**src/rtl/resized_crop.sv**
```systemverilog
// Random square crop followed by nearest-neighbour resize back to IMG_W x IMG_H,
// streaming source pixels from a synchronous-read BRAM, one word per pixel.
module resized_crop #(
    parameter int          IMG_W     = 28,
    parameter int          IMG_H     = 28,
    parameter int          MIN_CROP  = 14,
    parameter logic [31:0] BASE_ADDR = 32'd0,
    parameter bit          RAND_EN   = 1'b1,
    parameter logic [15:0] SEED      = 16'hACE1
) (
    input  logic        clk,
    input  logic        reset,
    input  logic        start,
    input  logic        interrupt,
    output logic        image_done,
    output logic [7:0]  pixel_o,
    output logic        pixel_valid,
    output logic [31:0] bram_address,
    input  logic [31:0] bram_data
);

    localparam logic [15:0] W16   = 16'(IMG_W);
    localparam logic [15:0] H16   = 16'(IMG_H);
    localparam logic [15:0] WM1   = 16'(IMG_W - 1);
    localparam logic [15:0] HM1   = 16'(IMG_H - 1);
    localparam logic [15:0] MIN16 = 16'(MIN_CROP);
    localparam logic [31:0] W32   = 32'(IMG_W);

    typedef enum logic [1:0] {IDLE, LOAD, RUN, DRAIN} state_t;

    state_t      state_q, state_d;
    logic [15:0] lfsr_q, lfsr_d;
    logic [15:0] s_q, s_d;
    logic [15:0] ox_q, ox_d, oy_q, oy_d;
    logic [15:0] rx_q, rx_d, ry_q, ry_d;
    logic [31:0] addr_q, addr_d;
    logic [31:0] row_q, row_d;
    logic        issue_q, issue_d;
    logic        done_q, done_d;
    logic        valid_q;
    logic [7:0]  pixel_q;

    logic [15:0] s_calc, x0_calc, y0_calc;
    logic [15:0] rx_sum, ry_sum;
    logic        unused_bits;

    assign unused_bits = ^bram_data[31:8];

    // Crop window derived from the LFSR value present during LOAD.
    always_comb begin
        s_calc = MIN16 + {12'd0, lfsr_q[3:0]};
        if (s_calc > W16) begin
            s_calc = W16;
        end
        x0_calc = {11'd0, lfsr_q[8:4]};
        if (x0_calc > W16 - s_calc) begin
            x0_calc = W16 - s_calc;
        end
        y0_calc = {11'd0, lfsr_q[13:9]};
        if (y0_calc > H16 - s_calc) begin
            y0_calc = H16 - s_calc;
        end
        if (!RAND_EN) begin
            s_calc  = W16;
            x0_calc = 16'd0;
            y0_calc = 16'd0;
        end
    end

    // rx/ry hold (o*S mod dim); an overflow means the floor term stepped by one.
    always_comb begin
        state_d  = state_q;
        lfsr_d   = {lfsr_q[14:0], lfsr_q[15] ^ lfsr_q[13] ^ lfsr_q[12] ^ lfsr_q[10]};
        s_d      = s_q;
        ox_d     = ox_q;
        oy_d     = oy_q;
        rx_d     = rx_q;
        ry_d     = ry_q;
        addr_d   = addr_q;
        row_d    = row_q;
        issue_d  = 1'b0;
        done_d   = 1'b0;
        rx_sum   = rx_q + s_q;
        ry_sum   = ry_q + s_q;

        case (state_q)
            IDLE: begin
                if (start) begin
                    state_d = LOAD;
                end
            end
            LOAD: begin
                s_d     = s_calc;
                ox_d    = 16'd0;
                oy_d    = 16'd0;
                rx_d    = 16'd0;
                ry_d    = 16'd0;
                row_d   = BASE_ADDR + 32'(y0_calc) * W32 + 32'(x0_calc);
                addr_d  = row_d;
                state_d = RUN;
            end
            RUN: begin
                if (!interrupt) begin
                    issue_d = 1'b1;
                    if (ox_q == WM1) begin
                        ox_d = 16'd0;
                        rx_d = 16'd0;
                        if (oy_q == HM1) begin
                            done_d  = 1'b1;
                            state_d = DRAIN;
                        end else begin
                            oy_d = oy_q + 16'd1;
                            if (ry_sum >= H16) begin
                                ry_d   = ry_sum - H16;
                                row_d  = row_q + W32;
                                addr_d = row_q + W32;
                            end else begin
                                ry_d   = ry_sum;
                                addr_d = row_q;
                            end
                        end
                    end else begin
                        ox_d = ox_q + 16'd1;
                        if (rx_sum >= W16) begin
                            rx_d   = rx_sum - W16;
                            addr_d = addr_q + 32'd1;
                        end else begin
                            rx_d = rx_sum;
                        end
                    end
                end
            end
            DRAIN: begin
                // The last issued read lands one cycle after issue_q clears.
                if (!issue_q) begin
                    state_d = IDLE;
                end
            end
            default: state_d = IDLE;
        endcase
    end

    always_ff @(posedge clk or posedge reset) begin
        if (reset) begin
            state_q <= IDLE;
            lfsr_q  <= SEED;
            s_q     <= W16;
            ox_q    <= 16'd0;
            oy_q    <= 16'd0;
            rx_q    <= 16'd0;
            ry_q    <= 16'd0;
            addr_q  <= BASE_ADDR;
            row_q   <= BASE_ADDR;
            issue_q <= 1'b0;
            done_q  <= 1'b0;
            valid_q <= 1'b0;
            pixel_q <= 8'd0;
        end else begin
            state_q <= state_d;
            lfsr_q  <= lfsr_d;
            s_q     <= s_d;
            ox_q    <= ox_d;
            oy_q    <= oy_d;
            rx_q    <= rx_d;
            ry_q    <= ry_d;
            addr_q  <= addr_d;
            row_q   <= row_d;
            issue_q <= issue_d;
            done_q  <= done_d;
            valid_q <= issue_q;
            if (issue_q) begin
                pixel_q <= bram_data[7:0];
            end
        end
    end

    assign bram_address = addr_q;
    assign pixel_o      = pixel_q;
    assign pixel_valid  = valid_q;
    assign image_done   = done_q;

endmodule

```
**config.mk**
```make
export PLATFORM = asap7
export DESIGN_NAME = resized_crop
export DESIGN_NICKNAME = d
export VERILOG_FILES = /design/src/rtl/resized_crop.sv
export SDC_FILE = /design/constraint.sdc
export NUM_CORES = 1
export LEC_CHECK = 0
export BUFFER_PORTS_ARGS = -buffer_cell BUFx2_ASAP7_75t_R
export CAP_MARGIN = 15
export CORE_ASPECT_RATIO = 0.7
export CORE_UTILIZATION = 52
export CORNER = BC
export CTS_CLUSTER_SIZE = 28
export DETAILED_ROUTE_END_ITERATION = 12
export PLACE_DENSITY_LB_ADDON = 0.08
export SYNTH_ARGS = -nofsm -noshare
export SYNTH_HDL_FRONTEND = slang
export SYNTH_SLANG_ARGS = --single-unit
```
**constraint.sdc**
```tcl
# times in ps, capacitances in fF
create_clock -name clk -period 1187 [get_ports clk]
set_input_delay 237.4 -clock clk [delete_from_list [all_inputs] [get_ports clk]]
set_output_delay 237.4 -clock clk [all_outputs]
set_load 0.5 [all_outputs]
```
Yosys cells after proc, flatten, opt, wreduce, memory -nomap -nowiden --
Index checks and enable logic that the tools add are counted.
Operators by class: multipliers 1, $lt $le $gt $ge 5, mux-type cells 40, bitwise logic cells 3, div/mod/pow operators 0, reductions and logical operators 6, shift operators 0, $add $sub $neg 11, equality and inequality tests 13
Operators with widths (number):
- $mux 16 | 14
- $mux 32 | 7
- $pmux 16 s2 | 4
- $pmux 32 s2 | 2
- $add 16x1->16 const B | 2
- $add 16x16->16 | 2
- $add 32x1->32 const B | 1
- $add 32x5->32 const B | 1
- $eq 16x5->1 const B | 2
- $ge 16x5->1 const B | 2
- $gt 5x16->1 | 2
- $sub 16x5->16 const B | 2
- $add 21x16->22 | 1
- $mul 16x3->19 const B | 1
- $sub 5x16->16 const A | 1
- $ne 2x2->1 const B | 6
- $mux 2 | 5
- $pmux 2 s4 | 1
- $reduce_and 4->1 | 2
- $mux 1 | 6
- $ne 3x3->1 const B | 2
- $add 4x4->5 const A | 1
- $gt 5x5->1 const B | 1
- $mux 5 | 1
- 7 further kinds | 10
Word-level totals: ROM bits 0, logic and storage cells 92, memories kept 0, latch bits 0, memory bits (writable) 0, bits in registers 173

Logic depth before layout (Yosys ltp) --
Gate-level depths: netlist of run 1.
word-level depth 9, mapped depth 16, mapped depth without buffers 14

Least setup slack after synthesis of run 1 --
No wires, ideal clock.
path kind input to register, from in interrupt, to reg oy_q[14], arrival 490.3 ps, path buffers 1, cell stages on the path 10, setup slack 682.1 ps, required time 1172.4 ps, cell sequence OR3x1 > BUFx2 > AND2x2 > OR3x1 > OR3x1 > OR4x1 > OR4x1 > OR2x2 > XOR2x2 > AND2x2
On the way: longest elaborated chain between the ends 2
RTL lines:
- from (decl) | line 14 | input logic interrupt,
- $ne 2x2->1 (no line)
- $reduce_and 4->1 (no line)
- to (signal assigned) | line 163 | oy_q <= oy_d;
- to (decl) | line 34 | logic [15:0] ox_q, ox_d, oy_q, oy_d;
No other way between the ends. A chain may end at the register's enable or synchronous reset.

Worst setup path in the final report of run 1 --
Same ends and word-level chain as after synthesis.

==> flow_summary.yaml, run 1 <==
run_status:
  status: "finished clean"
logic_synthesis:
  synth_seq_cells: 162
  synth.distinct_cells: 49
  netlist_area_um2: 163
  synth_top_area_share_pct: 37.6
  synth_cells: 1184
  synth_largest_area_cell: "DFFASRHQNx1"
  syn_area_per_cell_um2: 0.138
  synthArstFlopShare_pct: 100
  synth-seq-area-share_pct: 37.6
  synth_flop_cell: "DFFASRHQNx1"
  yosys_warnings: 1
  yosys-top-cells-area: "DFFASRHQNx1 (38%), AO21x1 (5.5%), XNOR2x2 (5.3%), OAI21x1 (4.6%), OR3x1 (4.1%)"
clock_network:
  htree_levels: 4
  path_clk_slew_ps: 13
  ctsHoldBuffers: 0
  insertion_delay_ps: 66
  post_cts_resized: 0
  clock_sinks: 162
  numCtsBuffers: 17
  root_buffer: "BUFx4"
  cts_tree: "done"
  post-cts-setup-buffers: 0
  clk_path_buf_depth: 2
setup_path:
  cp.required_ps: 1234
  r2r_end: "bram_address[24]"
  critPathMaxFanout: 22
  worstSetupStartpointType: "primary input"
  reg2reg_slack_ps: 707
  worstPathCellList: "BUFx2 > OR3x1 > AND2x2 > OR3x1 > OR3x1 > OR4x1 > OR4x1 > OR2x2 > XOR2x2 > AND2x2"
  cp-end-kind: "flip-flop"
  crit_slowest_cell: "AND2x2"
  cpMostUsedCell: "OR3x1"
  arrival_ps: 552
  crit_type: "primary input to flip-flop"
  cp_slowest_stage_delay_ps: 48
  reg2reg_from: "s_q[0]"
  reg2regPathDepth: 12
detailed_routing:
  drtIter0Drc: 316
  routed_via_density: 7.99
  ant_nets: 0
  dr_wl_m3_um: 1540
  dr_wl_m4_um: 299
  dr.pass1.iters: 4
  wl_per_cell_um: 2.26
  drc: 0
  m2Wirelength_um: 1450
  vias: 11800
  drt_wl_total_um: 3330
die:
  die_width_um: 23.2
  dieArea_um2: 390
  core_area_um2: 308
  num_io_pins: 78
  die_h_um: 16.8
  rows: 54
  start_util_pct: 53.1
flow_run:
  maxCapViolCount: 0
layout:
  finalNetCount: 1394
  antenna_cells: 0
  syn_to_final_growth_pct: 8.85
  finish.utilization_pct: 57.7
  drive_above_1_share_pct: 27.3
  final_cell_mix: "DFFASRHQNx1 (162), TIEHIx1 (162), INVx1 (124)"
power_and_ir_drop:
  peakVddDrop_uv: 3130
  p_total_mw: 1.08
  p_leak_nw: 92.7
  power.density_mw_per_mm2: 6080
placement:
  io_buffers: 53
  pre_cts_slack_ps: 623
  gp_congestion: 0.545
  place_hpwl_um: 2320
grt:
  grt_max_degree: 98
  grt_pass1_wl_um: 5310
  grt_pass1_vias: 10300
  gr-total-overflow: 0
  track_usage_pct: 10.6
sta:
  worst_slew_pin_slew_ps: 198
  grt_setup_unrepaired: "no"
  finalMaxSlewViolations: 0
  fin_skew_ps: 4.95
  fin_setup_tns_ps: 0
  fmax_mhz: 1980
  fin_crit_ps: 505
  setup_ws_ps: 682
  slew_headroom_pct: 38.0
  hold_viol: 0
  finalSetupViolCount: 0
  min_period_over_period_pct: 42.5
hold_path:
  hp-class: "flip-flop to flip-flop"
  min_delay_path_depth: 1
  worstHoldStart: "lfsr_q[14]"
  holdPathEnd: "lfsr_q[15]"
worst max-delay path, delay by kind of cell:
family,cells,cell delay [ps]
buf+inv,1,12
simple gates,8,268
xor+xnor,1,25
stage by stage:
step | hold slack, ps | cells | area (um^2)
floorplan | 30.8 | 1345 | 170
global placement | 31.6 | 1444 | 172
detailed placement | 32.7 | 1444 | 172
CTS | 32.8 | 1475 | 178
global route | 33.7 | 1475 | 178
finish | 33.0 | 1475 | 178
cells in the mapped netlist, types with 18 or more instances:
master and count:
AOI21x1 20, AO22x1 18, AND3x1 48, NAND2x1 46, AO21x1 102, AND2x2 47, OR3x1 76, OAI21x1 65
INVx1 125, XNOR2x2 54, OR2x2 51, NOR2x1 50, OA21x2 54, OR4x1 27, BUFx2 50, DFFASRHQNx1 162
XOR2x2 26, AO32x1 19
layer usage:
layer	vias up	GRT usage, %
M1	4299	-
M2	6724	28.5
M5	2	1.28
M7	-	0
M4	62	2.67
M6	0	0
M3	697	19.5
registers in the layout (all words and copies together), names as in the netlist:
register and count:
bram_address 32, image_done 1, issue_q 1, lfsr_q 16, ox_q 16, oy_q 16, pixel_o 8, pixel_valid 1
row_q 32, rx_q 16, ry_q 16, s_q 5, state_q 2
cells by family after synthesis:
logic type / count (synthesis) / synth area share (%)
AND/OR/NAND/NOR: 384 / 21.6
adder cells (fa/ha/maj): 12 / 1.10
buffers and inverters: 190 / 6.56
XOR/XNOR: 83 / 8.18
other: 1 / 0.0268
AO/OA/AOI/OAI: 352 / 24.9
flip-flops: 162 / 37.6
worst max path at each step:
stage	slack [ps]	end	from
CTS	687	oy_q[14]	interrupt
finish	682	oy_q[14]	interrupt
floorplan	518	lfsr_q[0]	reset
global placement	625	oy_q[14]	interrupt
global route	677	oy_q[14]	interrupt
detailed placement	623	oy_q[14]	interrupt
where the power goes:
part / total (mW) / switching (mW) / internal (mW)
combinational: 0.624 / 0.315 / 0.310
clock: 0.184 / 0.0849 / 0.0993
sequential: 0.272 / 0.0699 / 0.202
cell type report:
cell class              instances  area, um^2
clock buffers                  21        4.02
tie cells                     162        7.09
well taps                     108        3.15
inverters                     126        5.55
repair buffers                 55        4.10
fillers                      1683         130
multi-input cells             831        91.1
flip-flops and latches        162        61.4
clock inverters                10        1.30
Note: power is estimated with default switching activity, not from simulation.
==> run 2, diff against run 1 <==
- ABC_AREA: not set -> 1
- clock period: 1187 -> 530 ps (I/O delays scaled with it)
==> flow_summary.yaml, run 2 <==
run_status:
  status: "finished clean"
logic_synthesis:
  netlist_area_um2: 176
  synthSimpleGateAreaFrac_pct: 28.2
  synth-xor-area-share_pct: 7.67
  syn_area_per_cell_um2: 0.129
  yosysMostFrequentCell: "INVx1"
  synth_cells: 1360
  synth_comb_area_leader: "simple AND/OR/NAND/NOR gates"
  synthArstFlopShare_pct: 100
  synth_compound_area_share_pct: 21.3
  yosys_warnings: 1
  synth_seq_cells: 162
  synth_flop_cell: "DFFASRHQNx1"
  yosys-top-cells-area: "DFFASRHQNx1 (35%), NAND2x1 (7.7%), NOR2x1 (7.2%), XOR2x2 (6.7%), OAI21x1 (5.7%)"
  synth_common_cells: "INVx1 (219), DFFASRHQNx1 (162), NAND2x1 (155)"
  synth_top_area_share_pct: 34.9
  synth-seq-area-share_pct: 34.9
  synth.distinct_cells: 45
  synth_largest_area_cell: "DFFASRHQNx1"
  synth_adder_area_share_pct: 0.348
clock_network:
  ctsHoldBuffers: 0
  post_cts_resized: 0
  post-cts-setup-buffers: 0
  cts_tree: "done"
  clk_path_buf_depth: 2
  path_clk_slew_ps: 15
  insertion_delay_ps: 62
  htree_levels: 4
  numCtsBuffers: 17
  root_buffer: "BUFx8"
  clock_sinks: 162
setup_path:
  worstSetupStartpointType: "flip-flop"
  cp.required_ps: 574
  critPathMaxFanout: 23
  cp-end-kind: "flip-flop"
  critPathBufInv: 3
  arrival_ps: 453
  cp_slowest_stage_delay_ps: 50
  crit_type: "flip-flop to flip-flop"
  cp_top_family: "simple AND/OR/NAND/NOR gates"
  worstPathCellList: "INVx1 > AND2x2 > NOR2x2 > INVx3 > NAND2x1 > NOR2x2 > BUFx3 > AND3x1 > AND2x2 > NAND2x1 > NAND2x1 > AND3x1"
  crit_slowest_cell: "NOR2x2"
  cpMostUsedCell: "NAND2x1"
placement:
  placed_area_um2: 188
  io_buffers: 53
  gp_congestion: 0.590
  place_hpwl_um: 2680
detailed_routing:
  drt_wl_total_um: 3590
  dr.pass1.iters: 3
  routed_via_density: 7.33
  wl_per_cell_um: 2.12
  ant_nets: 0
  drc: 0
  vias: 12400
  drtIter0Drc: 227
power_and_ir_drop:
  power.density_mw_per_mm2: 12400
  peakVddDrop_uv: 6870
  p_leak_nw: 106
layout:
  nFillCells: 1821
  antenna_cells: 0
  finalNetCount: 1610
  design_area_um2: 196
  syn_to_final_growth_pct: 11.3
  drive_above_1_share_pct: 19.8
  final_common_cell: "INVx1"
  final_cell_mix: "INVx1 (218), DFFASRHQNx1 (162), TIEHIx1 (162)"
die:
  die_h_um: 17.4
  rows: 56
  die_width_um: 24.0
  start_util_pct: 53.1
  core_area_um2: 331
  dieArea_um2: 417
  num_io_pins: 78
grt:
  gr-total-overflow: 0
  track_usage_pct: 10.6
  grt_pass1_wl_um: 5690
  grt_max_degree: 73
  grt_pass1_vias: 11100
sta:
  finalSetupViolCount: 0
  slew_headroom_pct: 61.3
  fin_skew_ps: 5.76
  fin_setup_tns_ps: 0
  min_period_over_period_pct: 77.1
  worst_slew_pin_slew_ps: 124
  finalMaxSlewViolations: 0
  fmax_mhz: 2450
  grt_setup_unrepaired: "no"
  hold_viol: 0
  fin_crit_ps: 409
hold_path:
  hp-class: "flip-flop to flip-flop"
flow_run:
  maxCapViolCount: 0
## run 2: per-stage QoR
stage	power, mW	hold slack [ps]	setup slack [ps]	utilization (%)	std cells
after detailed placement	1.90	32.1	103	56.7	1663
after global routing	2.53	33.4	101	59.1	1695
after floorplan	1.80	30.8	179	-	1521
final	2.44	31.4	121	59.1	1695
after global placement	1.89	31.2	108	56.7	1663
after CTS	2.44	32.1	124	59.0	1694
## run 2: logic make-up after synthesis
family                     Yosys count
DFF                                162
AOI/OAI and AO/OA                  333
xor gates and xnor gates            84
and+or+nand+nor                    515
other                                1
adders and majority gates            3
buffers and inverters              262
## run 2: power breakdown
group	leakage, nW	switching, mW	internal, mW
Combinational	82.4	0.869	0.531
Sequential	16.6	0.0872	0.406
Clock	6.55	0.233	0.309
Total	106	1.19	1.25
## run 2: area by class of cell
| type | instances | area [um^2] | share of cell area (%) |
|---|---|---|---|
| Timing Repair Buffer | 66 | 5.29 | 2.70 |
| Multi-Input combinational cell | 935 | 101 | 51.7 |
| Clock buffer | 17 | 5.31 | 2.71 |
| Inverter | 227 | 10.1 | 5.17 |
| Sequential cell | 162 | 61.4 | 31.3 |
| Clock inverter | 14 | 2.26 | 1.15 |
| Tie cell | 162 | 7.09 | 3.62 |
| Tap cell | 112 | 3.27 | 1.67 |
## run 2: routing by layer
layer	wire, um	GRT usage (%)	vias to the layer above
M1	-	-	4703
M2	1590	28.4	7016
M3	1610	19.2	629
M4	337	2.67	69
M5	50	1.77	0
M6	0	0	0
M7	0	0	-
## run 2: worst paths after layout
| check | startpoint | end | slack, ps | depth (start not counted) |
|---|---|---|---|---|
| max in group asynchronous | reset | bram_address[19] | 353 | 4 |
| worst min-delay path | lfsr_q[14] | lfsr_q[15] | 31 | 1 |
| worst min register to register | lfsr_q[14] | lfsr_q[15] | 31 | 1 |
| worst max-delay path | state_q[0] | oy_q[14] | 121 | 12 |
| worst max register to register | state_q[0] | oy_q[14] | 121 | 12 |
| min in group asynchronous | reset | rx_q[4] | 56 | 2 |
==> run 3, diff against run 2 <==
- ABC_AREA: 1 -> 0
- clock period: 530 -> 330 ps (I/O delays scaled with it)
==> flow_summary.yaml, run 3 (synthesis results as in run 1) <==
sta:
  hold_viol: 0
  worst_slew_pin_slew_ps: 127
  fmax_mhz: 2700
  min_period_over_period_pct: 112
  slew_headroom_pct: 60.2
  fin_crit_ps: 370
  setup_ws_ps: -40.0
  finalSetupViolCount: 83
  finalMaxSlewViolations: 0
  fin_setup_tns_ps: -2068
  fin_skew_ps: 5.67
  grt_setup_unrepaired: "yes"
  fin_hold_ws_ps: 9.77
grt:
  track_usage_pct: 11.1
  grt_pass1_vias: 11000
  grt_max_degree: 52
  grt_pass1_wl_um: 5590
  gr-total-overflow: 0
placement:
  pre_cts_slack_ps: -39.4
  place_hpwl_um: 2630
  dp_cells: 1628
  gp_congestion: 0.585
  io_buffers: 53
detailed_routing:
  dr.pass1.iters: 4
  drc: 0
  vias: 12600
  drtIter0Drc: 229
  ant_nets: 0
  drt_wl_total_um: 3530
  wl_per_cell_um: 2.11
  routed_via_density: 7.50
setup_path:
  reg2reg_from: "lfsr_q[2]"
  critPathBufInv: 0
  critPathMaxFanout: 5
  cp-end-kind: "flip-flop"
  cp_slowest_stage_delay_ps: 54
  r2r_end: "row_q[6]"
  worstPathCellList: "OR2x2 > AO22x1 > OR4x1 > AO222x2 > AO21x2 > AND2x4 > XNOR2x2 > FAx1 > AND2x2 > OA211x2 > OR3x1 > OA211x2 > AO21x1 > AO32x1"
  worstSetupStartpointType: "flip-flop"
  crit_type: "flip-flop to flip-flop"
  reg2regPathDepth: 14
  reg2reg_slack_ps: -40
  cp_top_family: "compound AO/OA/AOI/OAI gates"
  cpMostUsedCell: "OA211x2"
  cp.required_ps: 389
  crit_slowest_cell: "DFFASRHQNx1"
  arrival_ps: 429
layout:
  final_cell_mix: "BUFx3 (180), DFFASRHQNx1 (162), TIEHIx1 (162)"
  drive_above_1_share_pct: 38.1
  final_common_cell: "BUFx3"
  nFillCells: 1728
  antenna_cells: 0
  syn_to_final_growth_pct: 21.7
  finalNonFillerCells: 1676
  finalNetCount: 1594
clock_network:
  clock_sinks: 162
  insertion_delay_ps: 67
  clk_path_buf_depth: 2
  ctsHoldBuffers: 0
  numCtsBuffers: 17
  root_buffer: "BUFx4"
  cts_tree: "done"
  path_clk_slew_ps: 16
  htree_levels: 4
hold_path:
  holdPathEnd: "pixel_o[2]"
  hp-class: "primary input to flip-flop"
  min_delay_path_depth: 2
  worstHoldStart: "bram_data[2]"
die:
  num_io_pins: 78
  rows: 54
  die_h_um: 16.8
  start_util_pct: 53.1
  die_width_um: 23.2
  dieArea_um2: 390
  core_area_um2: 308
power_and_ir_drop:
  p_leak_nw: 118
  p_total_mw: 4.49
  power.density_mw_per_mm2: 22600
  peakVddDrop_uv: 9560
run_status:
  violations: "negative setup slack"
  status: "complete, but fails checks"
flow_run:
  maxCapViolCount: 0
==> run 3: cell count changes in the layout (fill, tap and decap cells not counted), sizes merged, moves of 47 or more <==
cell / before / now
NAND2: 163 / 46
XNOR2: 10 / 57
BUF: 83 / 273
XOR2: 74 / 26
OR3: 2 / 80
INV: 237 / 134
NOR2: 160 / 50
==> run 3: worst register-to-register path: stages, from the launching register on <==
cell and delay (ps):
DFFASRHQNx1 54, OR2x2 23, AO22x1 21, OR4x1 27
AO222x2 35, AO21x2 24, AND2x4 15, XNOR2x2 21
FAx1 15, AND2x2 21, OA211x2 22, OR3x1 19
OA211x2 28, AO21x1 17, AO32x1 21
==> run 3: power breakdown <==
| group | leakage, nW | total (mW) | switching [mW] | internal (mW) |
|---|---|---|---|---|
| logic | 97.0 | 2.94 | 1.38 | 1.56 |
| clock network | 4.47 | 0.669 | 0.336 | 0.333 |
| registers | 16.9 | 0.882 | 0.156 | 0.727 |
| total | 118 | 4.49 | 1.87 | 2.62 |
==> run 3: area by class of cell <==
type	count	area (um^2)	area share (%)
inverter	126	5.60	2.82
clock buffer	18	3.54	1.78
tap	108	3.15	1.58
clock inverter	14	2.67	1.34
sequential	162	61.4	30.9
timing repair buffer	255	22.8	11.5
tie	162	7.09	3.56
multi-input combinational	831	92.5	46.5
==> run 3: through the flow <==
step / util (%) / area [um^2]
2_1_floorplan: - / 171
3_3_place_gp: 61.7 / 190
3_5_place_dp: 61.7 / 190
4_1_cts: 64.1 / 197
5_1_grt: 64.6 / 199
6_report: 64.6 / 199
==> run 3: worst max-delay path by stage <==
stage               startpoint               end  slack [ps]  cells after the start
detailed placement   lfsr_q[0]          row_q[6]         -39                     14
floorplan            lfsr_q[3]          row_q[6]         -53                     14
finish               lfsr_q[2]          row_q[6]         -40                     14
CTS                  lfsr_q[1]   bram_address[6]         -38                     16
global route            s_q[0]  bram_address[31]         -47                     13
global placement        s_q[0]  bram_address[11]         -37                     14
==> run 3: what timing repair did <==
| item | 4_1_cts | 5_1_grt |
|---|---|---|
| setup buffers | 11 | 6 |
| pin swaps | 30 | 33 |
| setup endpoints to repair | 81 | 87 |
| gates resized for setup | 10 | 14 |
==> run 3: layer usage <==
layer  GRT usage, %  wire length, um
M2             29.7             1490
M3             20.5             1640
M4             2.58              352
M5             1.63               47
M6                0                0
M7                0                0
